**src/rtl/axi_lite_arb2.sv**
```systemverilog
`default_nettype none
// ============================================================================
// Module      : axi_lite_arb2
// Description : Two-master to one-slave AXI4-Lite arbiter. Independent write
//               (AW/W/B) and read (AR/R) arbiters, each round-robin between
//               the two masters. A grant is held until that transaction's
//               response handshake completes. Valid/ready/payload are routed
//               combinationally from the registered grant and phase.
// Ports       : clk, reset          - clock, synchronous active-high reset
//               m_aw*/m_w*/m_b*     - per-master write channels (bit/slice i)
//               m_ar*/m_r*          - per-master read channels (bit/slice i)
//               s_aw*/s_w*/s_b*     - slave-side write channels
//               s_ar*/s_r*          - slave-side read channels
//               wr_grant, rd_grant  - current owner index (meaningful when busy)
//               wr_busy, rd_busy    - arbiter not idle
// Revision    : 1.0 - initial release
// ============================================================================
module axi_lite_arb2 #(
  parameter int DATA_SIZE = 32,
  parameter int ADDR_SIZE = 32,
  parameter int ID_SIZE   = 32
) (
  input  logic                   clk,
  input  logic                   reset,
  // master-side write address
  input  logic [1:0]             m_awvalid,
  input  logic [2*ADDR_SIZE-1:0] m_awaddr,
  input  logic [2*ID_SIZE-1:0]   m_awid,
  input  logic [1:0]             m_awsize,
  output logic [1:0]             m_awready,
  // master-side write data
  input  logic [1:0]             m_wvalid,
  input  logic [2*DATA_SIZE-1:0] m_wdata,
  input  logic [1:0]             m_wlast,
  output logic [1:0]             m_wready,
  // master-side write response
  output logic [1:0]             m_bvalid,
  output logic [1:0]             m_bresp,
  output logic [2*ID_SIZE-1:0]   m_bid,
  input  logic [1:0]             m_bready,
  // master-side read address
  input  logic [1:0]             m_arvalid,
  input  logic [2*ADDR_SIZE-1:0] m_araddr,
  input  logic [2*ID_SIZE-1:0]   m_arid,
  input  logic [1:0]             m_arsize,
  output logic [1:0]             m_arready,
  // master-side read data
  output logic [1:0]             m_rvalid,
  output logic [2*DATA_SIZE-1:0] m_rdata,
  output logic [1:0]             m_rlast,
  output logic [2*ID_SIZE-1:0]   m_rid,
  output logic [1:0]             m_rresp,
  input  logic [1:0]             m_rready,
  // slave-side write address
  output logic                   s_awvalid,
  output logic [ADDR_SIZE-1:0]   s_awaddr,
  output logic [ID_SIZE-1:0]     s_awid,
  output logic                   s_awsize,
  input  logic                   s_awready,
  // slave-side write data
  output logic                   s_wvalid,
  output logic [DATA_SIZE-1:0]   s_wdata,
  output logic                   s_wlast,
  input  logic                   s_wready,
  // slave-side write response
  input  logic                   s_bvalid,
  input  logic                   s_bresp,
  input  logic [ID_SIZE-1:0]     s_bid,
  output logic                   s_bready,
  // slave-side read address
  output logic                   s_arvalid,
  output logic [ADDR_SIZE-1:0]   s_araddr,
  output logic [ID_SIZE-1:0]     s_arid,
  output logic                   s_arsize,
  input  logic                   s_arready,
  // slave-side read data
  input  logic                   s_rvalid,
  input  logic [DATA_SIZE-1:0]   s_rdata,
  input  logic                   s_rlast,
  input  logic [ID_SIZE-1:0]     s_rid,
  input  logic                   s_rresp,
  output logic                   s_rready,
  // status
  output logic                   wr_grant,
  output logic                   rd_grant,
  output logic                   wr_busy,
  output logic                   rd_busy
);

  typedef enum logic [1:0] {
    W_IDLE = 2'd0,
    W_ADDR = 2'd1,
    W_DATA = 2'd2,
    W_RESP = 2'd3
  } wr_state_e;

  typedef enum logic [1:0] {
    R_IDLE = 2'd0,
    R_ADDR = 2'd1,
    R_DATA = 2'd2
  } rd_state_e;

  wr_state_e wr_state_q, wr_state_d;
  rd_state_e rd_state_q, rd_state_d;
  logic      wr_grant_q, wr_grant_d;
  logic      rd_grant_q, rd_grant_d;
  logic      wr_ptr_q, wr_ptr_d;
  logic      rd_ptr_q, rd_ptr_d;

  // --------------------------------------------------------------------------
  // State registers
  // --------------------------------------------------------------------------
  always_ff @(posedge clk) begin
    if (reset) begin
      wr_state_q <= W_IDLE;
      rd_state_q <= R_IDLE;
      wr_grant_q <= 1'b0;
      rd_grant_q <= 1'b0;
      wr_ptr_q   <= 1'b0;
      rd_ptr_q   <= 1'b0;
    end else begin
      wr_state_q <= wr_state_d;
      rd_state_q <= rd_state_d;
      wr_grant_q <= wr_grant_d;
      rd_grant_q <= rd_grant_d;
      wr_ptr_q   <= wr_ptr_d;
      rd_ptr_q   <= rd_ptr_d;
    end
  end

  // --------------------------------------------------------------------------
  // Write arbiter next state
  // --------------------------------------------------------------------------
  always_comb begin
    wr_state_d = wr_state_q;
    wr_grant_d = wr_grant_q;
    wr_ptr_d   = wr_ptr_q;
    case (wr_state_q)
      W_IDLE: begin
        if (|m_awvalid) begin
          // A lone requester wins outright; a tie goes to the pointer.
          wr_grant_d = (&m_awvalid) ? wr_ptr_q : m_awvalid[1];
          wr_state_d = W_ADDR;
        end
      end
      W_ADDR: if (s_awvalid && s_awready) wr_state_d = W_DATA;
      W_DATA: if (s_wvalid && s_wready) wr_state_d = W_RESP;
      W_RESP: begin
        if (s_bvalid && s_bready) begin
          wr_state_d = W_IDLE;
          // The other master gets priority on the next tie.
          wr_ptr_d   = ~wr_grant_q;
        end
      end
      default: wr_state_d = W_IDLE;
    endcase
  end

  // --------------------------------------------------------------------------
  // Write channel routing; everything not owned by the active phase is 0.
  // --------------------------------------------------------------------------
  always_comb begin
    s_awvalid = 1'b0;
    s_awaddr  = '0;
    s_awid    = '0;
    s_awsize  = 1'b0;
    m_awready = 2'b00;
    s_wvalid  = 1'b0;
    s_wdata   = '0;
    s_wlast   = 1'b0;
    m_wready  = 2'b00;
    s_bready  = 1'b0;
    m_bvalid  = 2'b00;
    m_bresp   = 2'b00;
    m_bid     = '0;
    case (wr_state_q)
      W_ADDR: begin
        s_awvalid             = m_awvalid[wr_grant_q];
        s_awaddr              = wr_grant_q ? m_awaddr[2*ADDR_SIZE-1:ADDR_SIZE] : m_awaddr[ADDR_SIZE-1:0];
        s_awid                = wr_grant_q ? m_awid[2*ID_SIZE-1:ID_SIZE] : m_awid[ID_SIZE-1:0];
        s_awsize              = m_awsize[wr_grant_q];
        m_awready[wr_grant_q] = s_awready;
      end
      W_DATA: begin
        s_wvalid             = m_wvalid[wr_grant_q];
        s_wdata              = wr_grant_q ? m_wdata[2*DATA_SIZE-1:DATA_SIZE] : m_wdata[DATA_SIZE-1:0];
        s_wlast              = m_wlast[wr_grant_q];
        m_wready[wr_grant_q] = s_wready;
      end
      W_RESP: begin
        m_bvalid[wr_grant_q] = s_bvalid;
        m_bresp[wr_grant_q]  = s_bresp;
        if (wr_grant_q) m_bid[2*ID_SIZE-1:ID_SIZE] = s_bid;
        else            m_bid[ID_SIZE-1:0]         = s_bid;
        s_bready             = m_bready[wr_grant_q];
      end
      default: ;
    endcase
  end

  // --------------------------------------------------------------------------
  // Read arbiter next state
  // --------------------------------------------------------------------------
  always_comb begin
    rd_state_d = rd_state_q;
    rd_grant_d = rd_grant_q;
    rd_ptr_d   = rd_ptr_q;
    case (rd_state_q)
      R_IDLE: begin
        if (|m_arvalid) begin
          rd_grant_d = (&m_arvalid) ? rd_ptr_q : m_arvalid[1];
          rd_state_d = R_ADDR;
        end
      end
      R_ADDR: if (s_arvalid && s_arready) rd_state_d = R_DATA;
      R_DATA: begin
        if (s_rvalid && s_rready) begin
          rd_state_d = R_IDLE;
          rd_ptr_d   = ~rd_grant_q;
        end
      end
      default: rd_state_d = R_IDLE;
    endcase
  end

  // --------------------------------------------------------------------------
  // Read channel routing
  // --------------------------------------------------------------------------
  always_comb begin
    s_arvalid = 1'b0;
    s_araddr  = '0;
    s_arid    = '0;
    s_arsize  = 1'b0;
    m_arready = 2'b00;
    s_rready  = 1'b0;
    m_rvalid  = 2'b00;
    m_rdata   = '0;
    m_rlast   = 2'b00;
    m_rid     = '0;
    m_rresp   = 2'b00;
    case (rd_state_q)
      R_ADDR: begin
        s_arvalid             = m_arvalid[rd_grant_q];
        s_araddr              = rd_grant_q ? m_araddr[2*ADDR_SIZE-1:ADDR_SIZE] : m_araddr[ADDR_SIZE-1:0];
        s_arid                = rd_grant_q ? m_arid[2*ID_SIZE-1:ID_SIZE] : m_arid[ID_SIZE-1:0];
        s_arsize              = m_arsize[rd_grant_q];
        m_arready[rd_grant_q] = s_arready;
      end
      R_DATA: begin
        m_rvalid[rd_grant_q] = s_rvalid;
        m_rlast[rd_grant_q]  = s_rlast;
        m_rresp[rd_grant_q]  = s_rresp;
        if (rd_grant_q) begin
          m_rdata[2*DATA_SIZE-1:DATA_SIZE] = s_rdata;
          m_rid[2*ID_SIZE-1:ID_SIZE]       = s_rid;
        end else begin
          m_rdata[DATA_SIZE-1:0] = s_rdata;
          m_rid[ID_SIZE-1:0]     = s_rid;
        end
        s_rready             = m_rready[rd_grant_q];
      end
      default: ;
    endcase
  end

  assign wr_grant = wr_grant_q;
  assign rd_grant = rd_grant_q;
  assign wr_busy  = (wr_state_q != W_IDLE);
  assign rd_busy  = (rd_state_q != R_IDLE);

endmodule
`default_nettype wire

```
**config.mk**
```make
export PLATFORM = asap7
export DESIGN_NAME = axi_lite_arb2
export DESIGN_NICKNAME = d
export VERILOG_FILES = /design/src/rtl/axi_lite_arb2.sv
export SDC_FILE = /design/constraint.sdc
export NUM_CORES = 1
export LEC_CHECK = 0
export BUFFER_PORTS_ARGS = -buffer_cell BUFx2_ASAP7_75t_R
export CAP_MARGIN = 25
export CORE_AREA = 1 1 27.2 27.4
export CORNER = BC
export CTS_CLUSTER_SIZE = 12
export DETAILED_ROUTE_END_ITERATION = 8
export DIE_AREA = 0 0 28.2 28.4
export PLACE_DENSITY_LB_ADDON = 0.3
export SLEW_MARGIN = 30
export SYNTH_ARGS = -nofsm -noshare
export SYNTH_HDL_FRONTEND = slang
export SYNTH_SLANG_ARGS = --single-unit
```
**constraint.sdc**
```tcl
# times in ps, capacitances in fF
create_clock -name clk -period 140 [get_ports clk]
set_input_delay 7 -clock clk [delete_from_list [all_inputs] [get_ports clk]]
set_output_delay 7 -clock clk [all_outputs]
set_load 10 [all_outputs]
```
==> impl_metrics.csv, run 1 <==
group,metric,value,unit
placement,dp_cells,1908,
finish,design_area,191.8,um2
placement,gp_congestion,0.6018,
worst_setup_path,criticalPathCategory,"flop to output port",
timing,period_share,149.0,%
placement,dpl.hpwl,4.564,mm
worst_setup_path,arrival,202,ps
yosys,syn_inst,852,
worst_setup_path,critPathMaxStageDelay,53,ps
yosys,yosysUniqueCellTypes,30,
die,die_height,28.40,um
worst_setup_path,cpMostUsedCell,"BUFx4f",
yosys,synth_top_area_cell,"AND2x2",
grt,grt.m4_usage,5.617,%
die,dieArea,800.9,um2
timing,setup_tns,-23035,ps
outcome,status,"finished with violations",
worst_setup_path,cp-end-kind,"output port",
clock_tree,cts_made_buffers,3,
die,rows,97,
worst_setup_path,crit_path_start_kind,"flop",
clock_tree,cts.path.max_buffers,2,
drt,drt_iter0_drc,76,
power_and_ir_drop,ir_worst_vdd,5153,uV
drt,wl_m3,2.121,mm
finish,nFillCells,3082,
run,maxCapViolations,0,
yosys,avgSynthCellArea,0.09005,um2
drt,firstDrtPassIters,3,
finish,fin_cells,1939,
timing,setup_viol,386,
timing,rsz0062_at_grt,"true",
drt,dr_total_vias,11514,
grt,grt.busiest_layer,"M3",
drt,vias_per_cell,5.938,
drt,routed_wl,5.258,mm
drt,drc,0,
finish,final_nets,2139,
finish,final_util,28.02,%
timing,setup_ws,-68.56,ps
clock_tree,clkSinkCount,8,
placement,placed_area,168.3,um2
drt,wire_per_inst,2.712,um
grt,grt_overflow,0,
yosys,synth_area_leaders,"AND2x2 54%, AO21x1 19%, AND3x1 8.7%",
clock_tree,cts_tree,"done",
worst_setup_path,cp_max_fo,8,
finish,syn2layout_area_growth,150.0,%
grt,grt_use_m2,12.71,%
drt,wirelength_m2,1.634,mm
yosys,synth_seq_cells,8,
clock_tree,clk_pin_slew,8,ps
grt,grt_pass1_wl,7.106,mm
finish,n_antenna_cell,0,
die,initial_core_util,11.21,%
yosys,synth-seq-area-share,3.041,%
placement,pre_cts_ws,-50.09,ps
timing,fin_skew,0.3476,ps
yosys,synth_fp_nets,1294,
die,core-area,684.5,um2
worst_setup_path,cpMaxStageDelayCell,"DFFHQNx3",
placement,place.port_buffers,821,
timing,slew_headroom,82.33,%
timing,final-max-slew-violation-count,0,
drt,dr_wl_m4,832,um
power_and_ir_drop,p_per_area,16150,nW/um2
die,io_pins,822,
die,die_x,28.20,um
timing,period_minus_slack,208.6,ps
worst_setup_path,cp_cell_sequence,"BUFx12f > BUFx4f > AND2x2 > AO21x1 > AND2x4 > BUFx4f",
finish,drive_gt1_share,87.79,%
clock_tree,cts-root-buf,"BUFx8",
grt,grt_max_degree,30,
outcome,violations,"setup timing",
timing,tightest_slew,56.55,ps
timing,max_freq,4795,MHz
timing,whs,1.150,ps
power_and_ir_drop,fin_total_pwr,3.098,mW
worst_setup_path,worst_ep_required_time,133,ps
grt,grt_pass1_vias,11784,
yosys,yosysWarnings,1,
power_and_ir_drop,p_leak,177.0,nW
clock_tree,h-tree-depth,1,
grt,grt_usage,7.233,%
yosys,syn_area,76.72,um2
drt,antenna_left,0,
timing,hold_viol_final,0,
yosys,netlist.area_leader.share,53.93,%
clock_tree,clk_latency,34,ps
hold_path,hold_class,"input port to flop",
grt,grtUsagem3,12.91,%
## area by class of cell
| class | instances | area [um2] | share of cell area, % |
|---|---|---|---|
| Multi-Input combinational cell | 750 | 90.59 | 47.23 |
| Sequential cell | 8 | 2.391 | 1.247 |
| Inverter | 10 | 0.6998 | 0.3649 |
| Tap cell | 243 | 7.086 | 3.694 |
| Clock buffer | 4 | 0.5978 | 0.3116 |
| Timing Repair Buffer | 924 | 90.45 | 47.16 |
## repair_timing
| item | in CTS | in global routing |
|---|---|---|
| hold buffers | 5 | 0 |
| gates resized for setup | 397 | 254 |
| setup buffers | 3 | 8 |
| setup endpoints to repair | 386 | 386 |
| gates cloned | 5 | 6 |
| pin swaps | 13 | 42 |
| endpoints found under the hold margin | 4 | 0 |
## layout by cell type, fill, tap and decap left out, types with 2 or more instances in the layout
master	instances
AND3x1	8
DFFHQNx1	5
AOI211x1	2
BUFx2	586
BUFx6f	133
AND2x2	199
OA21x2	3
OR4x1	2
INVx1	6
AND3x4	67
NOR2x2	2
BUFx12f	53
BUFx8	3
AND3x2	3
AO21x1	170
DFFHQNx2	2
AND2x4	274
BUFx4f	38
AOI21x1	3
OA211x2	3
NAND2x1	3
BUFx3	114
## critical path: cells and delay by family, from the launching register on
| family | cells | cell delay (ps) |
|---|---|---|
| AOI/OAI and AO/OA | 1 | 17 |
| DFF | 1 | 53 |
| and+or+nand+nor | 2 | 34 |
| buffers and inverters | 3 | 56 |
## where the power goes
| part | internal (mW) | total, mW | switching (mW) | leakage, nW |
|---|---|---|---|---|
| logic | 1.36 | 2.85 | 1.49 | 175 |
| clock network | 0.106 | 0.146 | 0.0407 | 0.500 |
| registers | 0.0985 | 0.105 | 0.00647 | 1.47 |
| total | 1.56 | 3.10 | 1.53 | 177 |
## cell usage after synthesis, drive strengths merged
library cell  number
AND4               1
NAND2              4
NAND3              1
NOR3               1
AND3              78
OAI22              1
OR3                1
AOI211             2
AO21             170
AO22               1
INV               10
NOR2               3
BUF               84
OR4                2
DFFHQN             8
AND5               2
AND2             473
OA211              3
OAI21              1
OA21               3
AOI21              3
## state kept, by name, summed over array words and instances (netlist names)
register	flops
wr_grant	1
rd_grant	1
wr_ptr_q	1
wr_state_q	2
rd_state_q	2
rd_ptr_q	1
## routing by layer
layer,vias up,share of wire [%]
M1,4433,-
M2,5477,31
M3,1065,40
M4,535,16
M5,2,13
M6,2,0
M7,-,0
## cells by family (layout without fill, tap and decap cells)
logic type / after synthesis / in the layout / synth area share [%]
flops: 8 / 8 / 3.041
simple gates: 566 / 566 / 65.34
compound gates: 184 / 184 / 21.66
buf+inv: 94 / 938 / 9.958
## path summary, 6_finish.rpt
kind	start	endpoint	slack, ps	depth (start not counted)
max	wr_grant	s_awaddr[23]	-69	6
min	reset	rd_ptr_q	1	3
max reg2reg	wr_grant	wr_state_q[0]	-51	7
min reg2reg	wr_ptr_q	wr_ptr_q	41	1
(Power assumes the default switching activity.)
==> run 2, diff against run 1 <==
CORE_AREA = 1 1 27.5 27.7   (was 1 1 27.2 27.4)
DIE_AREA = 0 0 28.5 28.7   (was 0 0 28.2 28.4)
clock period = 210 ps   (was 140 ps; I/O delays follow)
==> run 2 against run 1 <==
  * The run still ends with setup timing unresolved
  * Largest cell class is now buffers
  * Sequential power down 32%
  * First-iteration DRC count up 64%
  * Clock power down 33%
  * Critical endpoint is now s_araddr[29]
  * Wire length up 8.5%
  * Power down 41%
==> impl_metrics.csv, run 2 (synthesis gave the netlist of run 1 again) <==
group,metric,value,unit
placement,gp_congestion,0.6159,
grt,grt_use_m2,12.53,%
grt,grt.m4_usage,6.707,%
drt,vias_per_cell,5.989,
die,rows,98,
worst_setup_path,cp-end-kind,"output port",
grt,grt_pass1_wl,7.358,mm
finish,reg_top3,"rd_state_q: 2 flops, wr_state_q: 2 flops",
timing,slew_headroom,66.99,%
placement,place.port_buffers,821,
grt,grtUsagem3,12.80,%
finish,fin_cells,1897,
grt,grt_max_degree,70,
power_and_ir_drop,swShare,51.65,%
finish,drive_gt1_share,83.28,%
finish,nFillCells,3077,
finish,n_antenna_cell,0,
power_and_ir_drop,clock_power_share,5.3,%
drt,antenna_left,0,
worst_setup_path,criticalPathCategory,"flop to output port",
finish,design_area,168.1,um2
worst_setup_path,arrival,228,ps
worst_setup_path,cpMostUsedCell,"AND2x2",
drt,dr_total_vias,11361,
placement,dp_cells,1862,
drt,wl_m3,2.353,mm
drt,firstDrtPassIters,4,
worst_setup_path,cp_max_fo,69,
timing,setup_viol,71,
outcome,status,"finished with violations",
worst_setup_path,critical-path-top-delay-family,"buffers and inverters",
power_and_ir_drop,switchingPower,0.9436,mW
placement,placed_area,140.1,um2
die,dieArea,818.0,um2
timing,period_share,113.5,%
power_and_ir_drop,p_leak,150.1,nW
drt,dr_wl_m4,992,um
finish,layout_commonest_cell,"BUFx2",
timing,whs,4.694,ps
clock_tree,cts_made_buffers,3,
timing,tightest_slew,105.6,ps
timing,hold_viol_final,0,
placement,dpl.hpwl,4.812,mm
grt,grt_usage,7.448,%
power_and_ir_drop,p_int,0.8831,mW
power_and_ir_drop,ir_worst_vdd,3127,uV
timing,setup_ws,-28.35,ps
clock_tree,clk_latency,33,ps
timing,fin_skew,0.1942,ps
worst_setup_path,cp_num_buf_inv,2,
timing,rsz0062_at_grt,"true",
die,io_pins,822,
finish,layout_common_cells,"585 x BUFx2, 377 x AND2x2, 170 x AO21x1",
worst_setup_path,cpMaxStageDelayCell,"DFFHQNx2",
grt,grt.busiest_layer,"M3",
grt,grt_pass1_vias,10907,
worst_setup_path,crit_path_start_kind,"flop",
clock_tree,cts_tree,"done",
clock_tree,cts.path.max_buffers,2,
drt,wirelength_m2,1.638,mm
drt,routed_wl,5.707,mm
run,maxCapViolations,0,
outcome,violations,"setup timing",
power_and_ir_drop,share_comb_of_total_power,90.8,%
clock_tree,h-tree-depth,1,
timing,period_minus_slack,238.3,ps
timing,max_freq,4196,MHz
finish,final_nets,2094,
drt,drc,0,
worst_setup_path,cp_cell_sequence,"BUFx24 > AND2x2 > AO21x1 > AND2x2 > BUFx2",
die,initial_core_util,10.96,%
hold_path,hold_class,"input port to flop",
power_and_ir_drop,seq_power_share,3.9,%
grt,grt_overflow,0,
drt,drt_iter0_drc,125,
worst_setup_path,critPathMaxStageDelay,47,ps
worst_setup_path,worst_ep_required_time,200,ps
die,die_x,28.50,um
power_and_ir_drop,p_per_area,10870,nW/um2
timing,setup_tns,-923.2,ps
drt,wire_per_inst,3.008,um
die,die_height,28.70,um
clock_tree,clkSinkCount,8,
clock_tree,cts-root-buf,"BUFx8",
finish,syn2layout_area_growth,119.1,%
clock_tree,clk_pin_slew,8,ps
timing,final-max-slew-violation-count,0,
die,core-area,700.1,um2
## run 2: worst register-to-register path: stages, from the launching register on
cell and delay [ps]:
DFFHQNx2 48, BUFx12f 21, BUFx6f 20, AND2x2 18, AO21x1 19, NAND3x1 20, AND5x2 30
## run 2: power by group through the flow
stage                     clock network, mW  logic [mW]  registers [mW]
final                                0.0972        1.66          0.0714
after global routing                  0.104        1.71          0.0717
after CTS                            0.0998        1.53          0.0702
after detailed placement                  0        1.47          0.0733
after global placement                    0        1.46          0.0733
after floorplan                           0        1.06          0.0715
## run 2: metrics by stage
stage / utilization (%) / setup WS (ps) / total power, mW
finish: 24.01 / -28.35 / 1.827
global route: 24.01 / -41.34 / 1.883
CTS: 20.93 / -10.54 / 1.701
detailed placement: 20.01 / 18.23 / 1.540
global placement: 20.01 / 19.92 / 1.538
floorplan: - / 37.18 / 1.130
## run 2: what timing repair did
action,4_1_cts,5_1_grt
hold buffers,1,0
pin swaps,30,66
setup endpoints to repair,324,329
gates resized for setup,212,481
cloned,3,17
hold endpoints to repair,3,0
setup buffers,6,5
## run 2: final timing paths
| check | startpoint | endpoint | slack (ps) | cells past startpoint |
|---|---|---|---|---|
| min reg2reg | wr_ptr_q | wr_ptr_q | 41 | 1 |
| max reg2reg | wr_grant | wr_state_q[0] | 26 | 6 |
| min | reset | rd_state_q[0] | 5 | 3 |
| max | rd_grant | s_araddr[29] | -28 | 5 |
## run 2: cell type report
cell class	count	area, um2	area share [%]
Clock buffer	4	0.5978	0.3556
Inverter	10	0.6998	0.4163
Sequential cell	8	2.391	1.422
Timing Repair Buffer	879	84.72	50.40
Multi-Input combinational cell	750	72.51	43.13
Tap cell	246	7.173	4.267
## run 2: layer usage
layer | part of all wire, % | up-vias
M7 | 0 | -
M6 | 1.1 | 2
M5 | 12 | 10
M4 | 17 | 437
M3 | 41 | 1151
M2 | 29 | 5418
M1 | - | 4343
==> run 3, diff against run 2 <==
ABC_AREA = 1   (was default)
BUFFER_PORTS_ARGS = default   (was -buffer_cell BUFx2_ASAP7_75t_R)
CORE_AREA = 1 1 27.1 27.3   (was 1 1 27.5 27.7)
DIE_AREA = 0 0 28.1 28.3   (was 0 0 28.5 28.7)
DONT_BUFFER_PORTS = 1   (was default)
==> run 3 against run 2 <==
  * The run now ends clean
  * Combinational power is 64% higher
  * Clock power down 7.2%
  * Flip-flop and latch count unchanged
  * Maximum frequency grew 14%
  * Sequential power grew 36%
  * Via count shrank 26%
  * Die area is 2.8% lower
  * Synthesized cell count fell by 4.8%
==> impl_metrics.csv, run 3 <==
group,metric,value,unit
power_and_ir_drop,p_per_area,25210,nW/um2
drt,drc,0,
drt,routed_wl,4.132,mm
yosys,avgSynthCellArea,0.09528,um2
worst_setup_path,cp-end-kind,"output port",
worst_setup_path,worst_ep_required_time,200,ps
finish,n_antenna_cell,0,
worst_setup_path,cp_cell_sequence,"BUFx3 > BUFx16f > OA21x2 > OA21x2",
run,maxCapViolations,0,
yosys,yosysWarnings,1,
drt,dr_wl_m4,720,um
yosys,synth_area_leaders,"OA21x2 43%, NOR2x1 21%, NOR2x2 6.6%",
yosys,yosysUniqueCellTypes,23,
worst_setup_path,criticalPathCategory,"flop to output port",
power_and_ir_drop,fin_total_pwr,2.908,mW
timing,setup_viol,0,
timing,final-max-slew-violation-count,0,
yosys,synth_top_area_cell,"OA21x2",
power_and_ir_drop,p_leak,95.91,nW
grt,grt.m4_usage,4.620,%
drt,firstDrtPassIters,4,
drt,vias_per_cell,6.697,
yosys,synth_commonest_cells,"328 x OA21x2, 184 x NOR2x1, 116 x INVx1",
die,initial_core_util,11.34,%
outcome,status,"completed",
finish,reg_top3,"rd_state_q: 2 flops, wr_state_q: 2 flops",
worst_setup_path,cp_max_fo,40,
finish,design_area,115.4,um2
finish,drive_gt1_share,68.57,%
clock_tree,cts_tree,"done",
timing,period_minus_slack,209.2,ps
clock_tree,cts_made_buffers,3,
die,rows,97,
clock_tree,clkSinkCount,8,
placement,dpl.hpwl,3.481,mm
finish,final_util,16.92,%
timing,tightest_slew,78.78,ps
grt,grt_overflow,0,
drt,wl_m3,1.606,mm
clock_tree,cts-root-buf,"BUFx8",
worst_setup_path,cp_num_buf_inv,2,
grt,grt_pass1_vias,8208,
hold_path,hold_class,"input port to flop",
yosys,synth-async-reset-ratio,0,%
finish,nFillCells,2714,
timing,setup_tns,0,ps
timing,whs,2.905,ps
worst_setup_path,crit_path_start_kind,"flop",
placement,place.port_buffers,0,
die,dieArea,795.2,um2
drt,wirelength_m2,1.233,mm
clock_tree,h-tree-depth,1,
die,die_height,28.30,um
clock_tree,clk_pin_slew,9,ps
grt,grt_max_degree,62,
finish,syn2layout_area_growth,49.28,%
placement,gp_congestion,0.6412,
timing,period_share,99.60,%
grt,grtUsagem3,9.410,%
timing,hold_viol_final,0,
worst_setup_path,cpMaxStageDelayCell,"DFFHQNx2",
yosys,synth_most_common_cell,"OA21x2",
finish,final_nets,1462,
finish,layout_commonest_cell,"OA21x2",
grt,grt.busiest_layer,"M3",
clock_tree,clk_latency,34,ps
yosys,synth_seq_cells,8,
yosys,synth_fp_nets,1253,
yosys,synth-seq-area-share,3.019,%
worst_setup_path,critPathMaxStageDelay,53,ps
drt,drt_iter0_drc,50,
die,die_x,28.10,um
timing,rsz0062_at_grt,"true",
die,io_pins,822,
timing,fin_skew,0.4337,ps
grt,grt_pass1_wl,5.329,mm
placement,placed_area,102.4,um2
grt,grt_use_m2,9.377,%
timing,slew_headroom,75.38,%
finish,layout_common_cells,"328 x OA21x2, 154 x NOR2x1, 148 x BUFx6f",
power_and_ir_drop,ir_worst_vdd,7094,uV
timing,max_freq,4781,MHz
grt,grt_usage,5.512,%
yosys,netlist.area_leader.share,43.32,%
drt,antenna_left,0,
yosys,synth_ff_type,"DFFHQNx1",
yosys,syn_area,77.27,um2
worst_setup_path,cpMostUsedCell,"OA21x2",
die,core-area,681.7,um2
yosys,syn_inst,811,
drt,dr_total_vias,8445,
drt,wire_per_inst,3.277,um
worst_setup_path,critical-path-top-delay-family,"compound AO/OA/AOI/OAI gates",
worst_setup_path,arrival,199,ps
clock_tree,cts.path.max_buffers,2,
[run 3: cell types whose count changed after synthesis, sizes merged, moves of 2 or more]
| cell | before | now |
|---|---|---|
| NAND2 | 4 | 21 |
| BUF | 84 | 77 |
| AND2 | 473 | 2 |
| OA211 | 3 | 0 |
| AND5 | 2 | 0 |
| AND3 | 78 | 7 |
| OA21 | 3 | 328 |
| OAI21 | 1 | 7 |
| NOR2 | 3 | 219 |
| AO21 | 170 | 4 |
| INV | 10 | 124 |
| OR4 | 2 | 0 |
| AOI21 | 3 | 11 |
[run 3: worst reg2reg max path, stage delays in order (launching register included)]
cell and delay (ps):
DFFHQNx1 42, BUFx3 20, NOR2x2 14, BUFx4f 26
OAI21x1 13, AOI21x1 14, NAND2x1 11, BUFx2 16
AOI21x1 8, BUFx2 15
[run 3: logic make-up after synthesis]
| group | share of synthesized area, % |
|---|---|
| AO/OA/AOI/OAI | 46.94 |
| AND/OR/NAND/NOR | 31.64 |
| buffers and inverters | 18.40 |
| flip-flops | 3.019 |
[run 3: power breakdown]
group	switching [mW]	internal, mW
registers	0.0183	0.0787
logic	1.71	1.01
clock network	0.0259	0.0644
[run 3: repair_timing]
item                       4_1_cts  5_1_grt
gates resized for setup         65       70
setup endpoints to repair      231      243
gates cloned                    10       12
hold endpoints to repair         8        0
hold buffers                    14        0
setup buffers                   15       15
pin swaps                        7       10
[run 3: through the flow]
stage	instances	setup WS [ps]
2_1_floorplan	811	36.24
4_1_cts	1235	-5.323
6_report	1261	0.8377
3_5_place_dp	1193	15.45
5_1_grt	1261	-8.368
3_3_place_gp	1193	18.49
[run 3: layout make-up]
type                    count  area, um2  share of cell area [%]
clock buffers               3     0.5249                  0.4550
multi-input cells         603      62.68                   54.34
inverters                 124      5.657                   4.904
repair buffers            280      37.02                   32.09
well taps                 243      7.086                   6.143
flip-flops and latches      8      2.391                   2.073
[run 3: per-layer routing]
metal / part of all wire [%] / vias up
M6: 0.31 / 4
M5: 13 / 10
M2: 30 / 3961
M3: 39 / 1022
M7: 0 / -
M1: - / 3009
M4: 17 / 439
[run 3: final timing paths]
check,start,depth (start not counted),endpoint,slack [ps]
worst max register to register,rd_state_q[0],9,rd_state_q[1],22
worst min register to register,rd_ptr_q,2,rd_ptr_q,51
worst max-delay path,wr_grant,4,s_awaddr[1],0.8
worst min-delay path,reset,2,wr_state_q[1],3
